**config.mk**
```make
export PLATFORM = asap7
export DESIGN_NAME = add8_arb_sched
export DESIGN_NICKNAME = d
export VERILOG_FILES = /design/src/rtl/add8_arb_sched.sv
export SDC_FILE = /design/constraint.sdc
export NUM_CORES = 1
export LEC_CHECK = 0
export ABC_AREA = 1
export BUFFER_PORTS_ARGS = -buffer_cell BUFx2_ASAP7_75t_R
export CAP_MARGIN = 0
export CORE_ASPECT_RATIO = 1.5
export CORE_MARGIN = 0.75
export CORE_UTILIZATION = 51
export CORNER = BC
export DETAILED_ROUTE_END_ITERATION = 12
export PLACE_DENSITY = 0.83
export SYNTH_ARGS = -nofsm -noshare
export SYNTH_HDL_FRONTEND = slang
export SYNTH_SLANG_ARGS = --single-unit
```
**constraint.sdc**
```tcl
# times in ps, capacitances in fF
create_clock -name clk -period 410 [get_ports clk]
set_clock_uncertainty 15 [all_clocks]
set_input_delay 123 -clock clk [delete_from_list [all_inputs] [get_ports clk]]
set_output_delay 123 -clock clk [all_outputs]
set_load 1 [all_outputs]
```
**src/rtl/add8_arb_sched.sv**
```systemverilog
// add8_arb_sched: round-robin scheduler sharing one 8-bit adder among NREQ requesters.
// Define ADD8_ARB_ERRMON_EN to enable the adder error monitor (err_mag/err_cnt).
module add8_arb_sched #(
  parameter int NREQ = 4,
  localparam int IDW = (NREQ > 2) ? $clog2(NREQ) : 1
) (
  input  logic                clk,
  input  logic                rst_n,
  input  logic [NREQ-1:0]     req_valid,
  output logic [NREQ-1:0]     req_ready,
  input  logic [NREQ*8-1:0]   req_a,
  input  logic [NREQ*8-1:0]   req_b,
  output logic [7:0]          add_a,
  output logic [7:0]          add_b,
  input  logic [8:0]          add_o,
  output logic                res_valid,
  input  logic                res_ready,
  output logic [8:0]          res_sum,
  output logic [IDW-1:0]      res_id,
  output logic [1:0]          occ,
  output logic [3:0]          err_mag,
  output logic [15:0]         err_cnt
);
  logic           opv_q, opv_d, res_valid_q, res_valid_d;
  logic [7:0]     op_a_q, op_a_d, op_b_q, op_b_d;
  logic [IDW-1:0] op_id_q, op_id_d, res_id_q, res_id_d, ptr_q, ptr_d, gnt;
  logic [8:0]     res_sum_q, res_sum_d;
  logic           found, adv_r, acc_a, hs;
  // first valid requester at or after ptr, wrapping
  always_comb begin
    found = 1'b0;
    gnt = '0;
    for (int k = 0; k < NREQ; k++)
      if (!found && req_valid[(int'(ptr_q) + k) % NREQ]) begin
        found = 1'b1;
        gnt = IDW'((int'(ptr_q) + k) % NREQ);
      end
  end
  assign adv_r = opv_q & (!res_valid_q | res_ready);
  assign acc_a = !opv_q | adv_r;
  assign hs = found & acc_a;
  assign req_ready = hs ? (NREQ'(1) << gnt) : '0;
  always_comb begin
    opv_d = hs ? 1'b1 : (adv_r ? 1'b0 : opv_q);
    op_a_d = hs ? req_a[8*gnt +: 8] : op_a_q;
    op_b_d = hs ? req_b[8*gnt +: 8] : op_b_q;
    op_id_d = hs ? gnt : op_id_q;
    ptr_d = hs ? ((gnt == IDW'(NREQ-1)) ? '0 : gnt + 1'b1) : ptr_q;
    res_valid_d = adv_r ? 1'b1 : ((res_valid_q & res_ready) ? 1'b0 : res_valid_q);
    res_sum_d = adv_r ? add_o : res_sum_q;
    res_id_d = adv_r ? op_id_q : res_id_q;
  end
  always_ff @(posedge clk or negedge rst_n)
    if (!rst_n) begin
      opv_q <= 1'b0;
      op_a_q <= '0;
      op_b_q <= '0;
      op_id_q <= '0;
      ptr_q <= '0;
      res_valid_q <= 1'b0;
      res_sum_q <= '0;
      res_id_q <= '0;
    end else begin
      opv_q <= opv_d;
      op_a_q <= op_a_d;
      op_b_q <= op_b_d;
      op_id_q <= op_id_d;
      ptr_q <= ptr_d;
      res_valid_q <= res_valid_d;
      res_sum_q <= res_sum_d;
      res_id_q <= res_id_d;
    end
  assign add_a = op_a_q;
  assign add_b = op_b_q;
  assign res_valid = res_valid_q;
  assign res_sum = res_sum_q;
  assign res_id = res_id_q;
  assign occ = {1'b0, opv_q} + {1'b0, res_valid_q};
`ifdef ADD8_ARB_ERRMON_EN
  logic [8:0]  exact, diff;
  logic [3:0]  err_mag_q, err_mag_d;
  logic [15:0] err_cnt_q, err_cnt_d;
  always_comb begin
    exact = {1'b0, op_a_q} + {1'b0, op_b_q};
    diff = (add_o >= exact) ? add_o - exact : exact - add_o;
    err_mag_d = adv_r ? ((diff > 9'd15) ? 4'd15 : diff[3:0]) : err_mag_q;
    err_cnt_d = (adv_r && diff != '0 && err_cnt_q != 16'hFFFF) ? err_cnt_q + 16'd1 : err_cnt_q;
  end
  always_ff @(posedge clk or negedge rst_n)
    if (!rst_n) begin
      err_mag_q <= '0;
      err_cnt_q <= '0;
    end else begin
      err_mag_q <= err_mag_d;
      err_cnt_q <= err_cnt_d;
    end
  assign err_mag = err_mag_q;
  assign err_cnt = err_cnt_q;
`else
  assign err_mag = '0;
  assign err_cnt = '0;
`endif
endmodule

```
==> flow_summary.ini, run 1 <==
[global_route]
grt_pass1_wl_mm = 1.44
grt_max_degree = 34
overflow = 0
grt_usage = 0.0979
grt_pass1_vias = 3440

[die]
die_area_um2 = 114
start_util = 0.517
fp-row-count = 41
fp.dieW_um = 8.97
core_area_um2 = 82.5
pin_count = 134
die_y_um = 12.7

[clocking]
ctsHoldBuffers = 0
clk_pin_slew_ps = 17
h-tree-depth = 2
cts_buffers = 5
cts-root-buf = BUFx4
cts.sinks = 33
cts_tree = built
clockBufferDepth = 2
clk_latency_ps = 41

[run_status]
status = complete, no violations

[setup_path]
arrival_ps = 268
cp_common_cell = NAND2x2
critPathSlowestCell = NAND2x2
crit_fanout = 3
crit_required_ps = 272
r2r_slack_ps = 83
worstReg2RegEnd = add_b[6]$_DFFE_PN0P_
path_cells = BUFx6f > NAND2x2 > BUFx3 > NAND2x2 > NOR2x2 > OAI21x1 > NOR2x1 > AOI21x1 > NAND2x2 > BUFx3 > AND2x4 > BUFx6f
crit_path_start_kind = primary input
crit_type = primary input to output pin
slowest_delay_ps = 16
critPathTopFamily = simple AND/OR/NAND/NOR gates
endpoint_kind = output pin
r2r_cells = 15
r2r_start = ptr_q[0]$_DFFE_PN0P_
crit_buf_inv = 4

[worst_hold_path]
worst_hold_path.endpoint = op_id_q[1]$_DFFE_PN0P_
worstHoldStart = op_id_q[1]$_DFFE_PN0P_
min_path_cells = 1
worstHoldPathType = register to register

[route]
vias = 3333
firstDrtPassIters = 2
viasPerCell = 5.54
drc = 0
drt_iter0_markers = 19
drt-total-wl_um = 881
drt.antenna.violating_nets = 0
routedWlPerCell_um = 1.46

[layout]
drive_gt1_frac = 0.419
fin_area_um2 = 57.2
post-route-util = 0.693
antenna-diode-count = 0
fin_nets = 599
stdcell_count = 602
syn_to_final_growth_pct = 34.1

[place]
gp_congestion = 0.549
io_buffers = 113
pre_cts_ws_ps = -12.9
dp_hpwl_um = 706
dp_cells = 585
dpl-instance-area_um2 = 53.6

[timing]
fin_ws_ps = 3.86
slew_headroom = 0.570
hold-worst-slack_ps = 25.5
finalHoldViolations = 0
final-setup-viol-count = 0
tightest_slew_ps = 138
fmax_ghz = 2.46
drv_slew = 0
min_period_ps = 406
rsz0062_at_grt = true
fin_crit_sh = 0.991

[synthesis]
synth_ff_type = DFFASRHQNx1
synth_area_leaders = DFFASRHQNx1, AOI21x1, NOR2x1, NAND2x2, NAND2x1
synth-seq-cells = 33
yosysSeqAreaShare = 0.293
netlist_area_um2 = 42.6
ys_types = 29
synth_top_area_frac = 0.293
yosys_warnings = 1
synth_common_cells = INVx1, AOI21x1, NOR2x1, NAND2x1, DFFASRHQNx1
yosysTopAreaCell = DFFASRHQNx1
yosysMostFrequentCell = INVx1
syn_area_per_cell_um2 = 0.121
async_reset_ff_frac = 1.00
synthCells = 353

[power]
ir_worst_vdd_mv = 7.68
p_leak_nw = 31.1
power_density_nw_per_um2 = 25300

[job]
cap_violations = 0
-- area by class of cell --
| class | instances | area (um2) |
|---|---|---|
| clock buffers | 7 | 0.977 |
| clock inverters | 1 | 0.0875 |
| fillers | 464 | 25.3 |
| inverters | 59 | 2.86 |
| multi-input cells | 223 | 24.3 |
| flip-flops and latches | 33 | 12.5 |
| well taps | 82 | 2.39 |
| tie cells | 53 | 2.32 |
| repair buffers | 144 | 11.8 |
-- power breakdown --
group	total [mW]	internal, mW	switching, mW
registers	0.233	0.196	0.0377
logic	1.11	0.463	0.644
clock network	0.108	0.0634	0.0446
total	1.45	0.722	0.726
-- flip-flops by register name, summed over array words and instances, names as in the netlist --
name and cells:
opv_q 1, res_valid 1, ptr_q 2, op_id_q 2, res_sum 9, res_id 2
add_a 8, add_b 8
-- per-layer routing --
metal  up-vias  GRT usage  share of wire  wire, um
M3         225      0.229           0.55       483
M5           0     0.0309          0.052        46
M6           0          0              0         0
M7           -          0              0         0
M1        1340          -              -         -
M2        1691      0.169           0.30       266
M4          77     0.0425          0.098        86
-- placed cells by master (no fill, tap or decap) --
master / netlist / final
OAI21x1: 17 / 17
BUFx3: 4 / 30
TIEHIx1: 1 / 33
INVx1: 54 / 50
INVx2: 1 / 3
AND2x4: 0 / 4
AO31x2: 1 / 1
XOR2x2: 1 / 1
NAND2x1: 35 / 25
INVx4: 1 / 3
NOR2x1: 40 / 40
BUFx4f: 2 / 2
DFFASRHQNx1: 33 / 33
AND2x2: 18 / 14
INVx3: 2 / 3
NOR2x2: 3 / 3
AND3x1: 12 / 12
BUFx12: 0 / 2
BUFx6f: 4 / 5
XNOR2x1: 1 / 1
NAND2x2: 22 / 32
OA21x2: 1 / 1
BUFx12f: 4 / 2
AO21x1: 17 / 17
XOR2x1: 1 / 1
BUFx4: 0 / 5
BUFx2: 22 / 105
TIELOx1: 1 / 20
INVx5: 1 / 1
AOI21x1: 52 / 52
AOI22x1: 1 / 1
AO21x2: 1 / 1
-- timing repair --
action,4_1_cts,5_1_grt
gates resized for setup,22,18
pin swaps,16,19
endpoints found under the hold margin,0,0
setup buffers,4,6
endpoints found under the setup margin,4,4
-- cells by family (layout without fill, tap and decap cells) --
group,after synthesis,in the layout,share of synthesized area
and+or+nand+nor,130,130,0.301
buffers and inverters,95,211,0.154
AOI/OAI and AO/OA,90,90,0.237
DFF,33,33,0.293
xor gates and xnor gates,3,3,0.0120
other,2,53,0.00205
-- how the worst max path moves through the flow --
stage | start | endpoint | depth (start not counted)
detailed placement | req_valid[2] | req_ready[0] | 12
floorplan | req_valid[2] | req_ready[1] | 11
finish | req_valid[3] | req_ready[3] | 12
CTS | req_valid[1] | req_ready[2] | 13
global route | req_valid[1] | req_ready[3] | 12
global placement | req_valid[2] | req_ready[0] | 12
-- metrics by stage --
stage                     total power [mW]  setup TNS (ps)
final                                 1.45               0
after global routing                  1.51           -2.81
after CTS                             1.41               0
after detailed placement              1.26           -46.9
after global placement                1.24           -34.7
after floorplan                       1.16               0
Power figures use the tool's default switching activity.
==> inputs of run 2 (changes only) <==
--- a/config.mk
+++ b/config.mk
@@ -10,10 +10,11 @@
 export CAP_MARGIN = 0
 export CORE_ASPECT_RATIO = 1.5
 export CORE_MARGIN = 0.75
-export CORE_UTILIZATION = 51
+export CORE_UTILIZATION = 46
 export CORNER = BC
 export DETAILED_ROUTE_END_ITERATION = 12
-export PLACE_DENSITY = 0.83
+export PLACE_DENSITY = 0.79
+export SLEW_MARGIN = 30
 export SYNTH_ARGS = -nofsm -noshare
 export SYNTH_HDL_FRONTEND = slang
 export SYNTH_SLANG_ARGS = --single-unit
==> constraint.sdc (replaced) <==
# times in ps, capacitances in fF
create_clock -name clk -period 340 [get_ports clk]
set_clock_uncertainty 15 [all_clocks]
set_input_delay 102 -clock clk [delete_from_list [all_inputs] [get_ports clk]]
set_output_delay 102 -clock clk [all_outputs]
set_load 1 [all_outputs]
==> run 2 against run 1 <==
Compared with the run above: the run now ends with setup timing unresolved; cell area is 1.0% lower; clock-buffer cell count unchanged; die area rose by 9.3%; non-clock buffer count is the same; clock power grew 21%; global-route usage decreased by 0.64 points; utilization is 7.1 points lower; setup slack got worse by 39 ps; critical endpoint is now req_ready[2]; largest cell class unchanged.
==> flow_summary.ini, run 2 (synthesis gave the netlist of run 1 again) <==
[run_status]
status = finished with violations
violations = setup timing

[route]
drt_iter0_markers = 39
firstDrtPassIters = 3
viasPerCell = 5.46
vias = 3307
drc = 0
drt.antenna.violating_nets = 0
drt-total-wl_um = 885
routedWlPerCell_um = 1.46

[setup_path]
crit_path_start_kind = register
critPathTopFamily = simple AND/OR/NAND/NOR gates
endpoint_kind = output pin
critPathSlowestCell = DFFASRHQNx1
crit_type = register to output pin
crit_fanout = 5
slowest_delay_ps = 56
crit_buf_inv = 3
cp_common_cell = NAND2x2
crit_required_ps = 223
arrival_ps = 258
path_cells = BUFx6f > XNOR2x1 > NAND2x2 > NAND2x2 > AOI21x1 > NAND2x2 > NAND2x2 > AND2x4 > NAND2x1 > INVx1 > BUFx2

[die]
core_area_um2 = 90.9
die_area_um2 = 124
fp-row-count = 43
start_util = 0.469
fp.dieW_um = 9.36
die_y_um = 13.3
pin_count = 134

[clocking]
cts-root-buf = BUFx4
clk_latency_ps = 41
cts.sinks = 33
ctsHoldBuffers = 0
cts_tree = built
cts_buffers = 5
h-tree-depth = 2
clk_pin_slew_ps = 16
clockBufferDepth = 2

[layout]
largest_reg_flops = 9
drive_gt1_frac = 0.412
n_fill_cell = 528
most-common-layout-cells = BUFx2, AOI21x1, INVx1, NOR2x1
syn_to_final_growth_pct = 32.7
antenna-diode-count = 0
fin_nets = 599
stdcell_count = 606
layout_commonest_cell = BUFx2

[power]
p_leak_nw = 30.3
power_density_nw_per_um2 = 30600
power.total_mw = 1.73
ir_worst_vdd_mv = 7.95

[timing]
fin_crit_sh = 1.10
drv_slew = 0
tns_ps = -136
tightest_slew_ps = 112
fmax_ghz = 2.67
final-setup-viol-count = 4
rsz0062_at_grt = true
min_period_ps = 375
finalHoldViolations = 0
fin_ws_ps = -34.8
slew_headroom = 0.651

[job]
cap_violations = 0

[global_route]
use_m2 = 0.161
grt_usage = 0.0914
grt_pass1_vias = 3538
grt_max_degree = 34
grt_pass1_wl_mm = 1.48
grt.busiest_layer = M3
gr-usage-m3 = 0.204
overflow = 0
grt.m4_usage = 0.0388

[place]
gp_congestion = 0.549
io_buffers = 113
dp_cells = 591
dp_hpwl_um = 726

[worst_hold_path]
worstHoldPathType = register to register
==> run 2: per-layer routing <==
metal	part of all wire	vias up	wire length, um
M1	-	1340	-
M2	0.31	1694	271
M3	0.53	193	471
M4	0.097	76	86
M5	0.062	2	55
M6	0	2	0
M7	0	-	0
==> run 2: area by class of cell <==
type,instances,area [um2],area share
tie cells,53,2.32,0.0410
flip-flops and latches,33,12.5,0.221
repair buffers,144,11.3,0.200
clock buffers,7,0.977,0.0173
well taps,86,2.51,0.0443
clock inverters,1,0.0875,0.00155
multi-input cells,223,24.0,0.425
inverters,59,2.80,0.0495
==> run 2: worst reg2reg max path, stage delays in order, from the launching register on <==
cell and delay (ps):
DFFASRHQNx1 55, INVx3 19, NAND2x2 19, NAND2x2 10
BUFx6f 15, NOR2x2 11, OAI21x1 12, NOR2x1 10
AOI21x1 12, NAND2x2 14, BUFx6f 15, BUFx3 24
NAND2x2 16, BUFx6f 17, AO21x1 20, NAND2x2 10
==> run 2: stage by stage <==
stage / instance area (um2) / hold WS, ps / setup slack [ps] / utilization
after floorplan: 45.0 / 23.4 / -20.9 / -
after global placement: 54.3 / 24.5 / -31.4 / 0.597
after detailed placement: 54.3 / 25.1 / -34.2 / 0.597
after CTS: 56.4 / 25.3 / -32.6 / 0.621
after global routing: 56.6 / 26.1 / -42.8 / 0.622
final: 56.6 / 24.9 / -34.8 / 0.622
==> run 2: power breakdown <==
part / internal [mW] / switching, mW / leakage [nW] / total (mW)
sequential: 0.236 / 0.0451 / 3.86 / 0.281
clock: 0.0764 / 0.0548 / 0.902 / 0.131
combinational: 0.552 / 0.767 / 25.5 / 1.32
total: 0.865 / 0.867 / 30.3 / 1.73
==> run 2: what timing repair did <==
item,in CTS,in global routing
setup endpoints to repair,4,4
setup buffers,5,1
resized for setup,14,1
gates cloned,1,0
pin swaps,13,8
==> run 2: final timing paths <==
path / slack [ps] / start / end / depth (start not counted)
min in group asynchronous: 61 / rst_n / res_sum[5]$_DFFE_PN0P_ / 1
worst max-delay path: -35 / ptr_q[0]$_DFFE_PN0P_ / req_ready[2] / 11
worst min register to register: 25 / op_id_q[1]$_DFFE_PN0P_ / op_id_q[1]$_DFFE_PN0P_ / 1
worst max register to register: 33 / ptr_q[0]$_DFFE_PN0P_ / add_b[3]$_DFFE_PN0P_ / 15
max in group asynchronous: 223 / rst_n / ptr_q[1]$_DFFE_PN0P_ / 1
worst min-delay path: 25 / op_id_q[1]$_DFFE_PN0P_ / op_id_q[1]$_DFFE_PN0P_ / 1
==> inputs of run 3 (changes only) <==
--- a/config.mk
+++ b/config.mk
@@ -14,7 +14,9 @@
 export CORNER = BC
 export DETAILED_ROUTE_END_ITERATION = 12
 export PLACE_DENSITY = 0.79
+export SKIP_CTS_REPAIR_TIMING = 1
 export SLEW_MARGIN = 30
 export SYNTH_ARGS = -nofsm -noshare
 export SYNTH_HDL_FRONTEND = slang
 export SYNTH_SLANG_ARGS = --single-unit
+export TNS_END_PERCENT = 20
==> run 3 against run 2 <==
Compared with the run above: the flow still finishes with violations (setup timing); sequential power barely moved; cell area fell by 0.36%; register-to-register slack improved by 9.6 ps; global-route usage fell by 0.051 points; first-iteration DRC count rose by 77%; clock power fell by 21%; non-clock buffer count did not move; cell count did not move; combinational power barely moved; sequential cell count did not move; largest power group unchanged.
==> flow_summary.ini, run 3 (synthesis gave the netlist of run 1 again) <==
[run_status]
status = finished with violations
violations = setup timing

[setup_path]
crit_path_start_kind = primary input
crit_type = primary input to output pin
crit_required_ps = 223
arrival_ps = 255
endpoint_kind = output pin
r2r_slack_ps = 43
crit_fanout = 4

[timing]
fmax_ghz = 2.69
slew_headroom = 0.651
final-setup-viol-count = 4
tns_ps = -118
min_period_ps = 372
rsz0062_at_grt = true
drv_slew = 0
finalHoldViolations = 0
tightest_slew_ps = 112
fin_crit_sh = 1.09
fin_ws_ps = -31.7

[place]
dp_cells = 591
gp_congestion = 0.555
io_buffers = 113
pre_cts_ws_ps = -33.7
dp_hpwl_um = 735

[layout]
fin_nets = 599
most-common-layout-cells = BUFx2, AOI21x1, INVx1, NOR2x1
n_fill_cell = 529
multi_input_area_um2 = 23.9
largest_reg_flops = 9
stdcell_count = 606
final-seq-area_um2 = 12.5
antenna-diode-count = 0
layout_commonest_cell = BUFx2
drive_gt1_frac = 0.410
syn_to_final_growth_pct = 32.3

[die]
start_util = 0.469
pin_count = 134
die_area_um2 = 124
fp.dieW_um = 9.36
fp-row-count = 43
die_y_um = 13.3
core_area_um2 = 90.9

[clocking]
h-tree-depth = 2
cts-root-buf = BUFx4
clockBufferDepth = 2
clk_latency_ps = 41
clk_pin_slew_ps = 14
cts_tree = built
cts.sinks = 33
cts_buffers = 5

[power]
power.total_mw = 1.69
power_density_nw_per_um2 = 30000
ir_worst_vdd_mv = 9.13
p_leak_nw = 30.1

[global_route]
overflow = 0
grt_max_degree = 34
grt_pass1_wl_mm = 1.47
grt_pass1_vias = 3484
grt_usage = 0.0909

[route]
drt.antenna.violating_nets = 0
drc = 0
routedWlPerCell_um = 1.46
vias = 3329
firstDrtPassIters = 3
viasPerCell = 5.49
drt_iter0_markers = 69
drt-total-wl_um = 883

[job]
cap_violations = 0

[worst_hold_path]
worstHoldPathType = register to register
[run 3: path summary, 6_finish.rpt]
kind | start | to | cells past startpoint
min | op_id_q[1]$_DFFE_PN0P_ | op_id_q[1]$_DFFE_PN0P_ | 1
max | req_valid[2] | req_ready[0] | 12
min reg2reg | op_id_q[1]$_DFFE_PN0P_ | op_id_q[1]$_DFFE_PN0P_ | 1
max in group asynchronous | rst_n | ptr_q[0]$_DFFE_PN0P_ | 1
min in group asynchronous | rst_n | res_sum[6]$_DFFE_PN0P_ | 1
max reg2reg | ptr_q[0]$_DFFE_PN0P_ | add_a[0]$_DFFE_PN0P_ | 13
[run 3: routing by layer]
| layer | share of wire | wire [um] | track usage |
|---|---|---|---|
| M2 | 0.32 | 279 | 0.170 |
| M3 | 0.53 | 467 | 0.200 |
| M4 | 0.083 | 73 | 0.0296 |
| M5 | 0.069 | 61 | 0.0423 |
| M6 | 0 | 0 | 0 |
| M7 | 0 | 0 | 0 |
[run 3: layout make-up]
cell class	count	area share
tap	86	0.0445
tie	53	0.0411
inverter	59	0.0512
clock buffer	7	0.0134
clock inverter	1	0.00129
multi-input combinational	223	0.423
timing repair buffer	144	0.203
sequential	33	0.222
[run 3: through the flow]
| step | cell area [um2] | util | hold slack [ps] |
|---|---|---|---|
| after floorplan | 45.0 | - | 23.4 |
| after global placement | 54.3 | 0.597 | 24.9 |
| after detailed placement | 54.3 | 0.597 | 25.1 |
| after CTS | 55.1 | 0.606 | 25.3 |
| after global routing | 56.4 | 0.620 | 27.3 |
| final | 56.4 | 0.620 | 24.9 |
[run 3: where the power goes]
group	total, mW	internal [mW]	switching (mW)
clock network	0.104	0.0536	0.0501
logic	1.31	0.543	0.767
registers	0.279	0.236	0.0427
total	1.69	0.833	0.860
[run 3: critical path, stage by stage]
cell,delay [ps]
BUFx2,15
INVx2,11
NAND2x1,11
NAND2x1,10
BUFx3,15
NOR2x1,7
AO31x2,19
NAND2x1,9
NAND2x2,16
INVx2,8
AND2x2,16
BUFx3,12
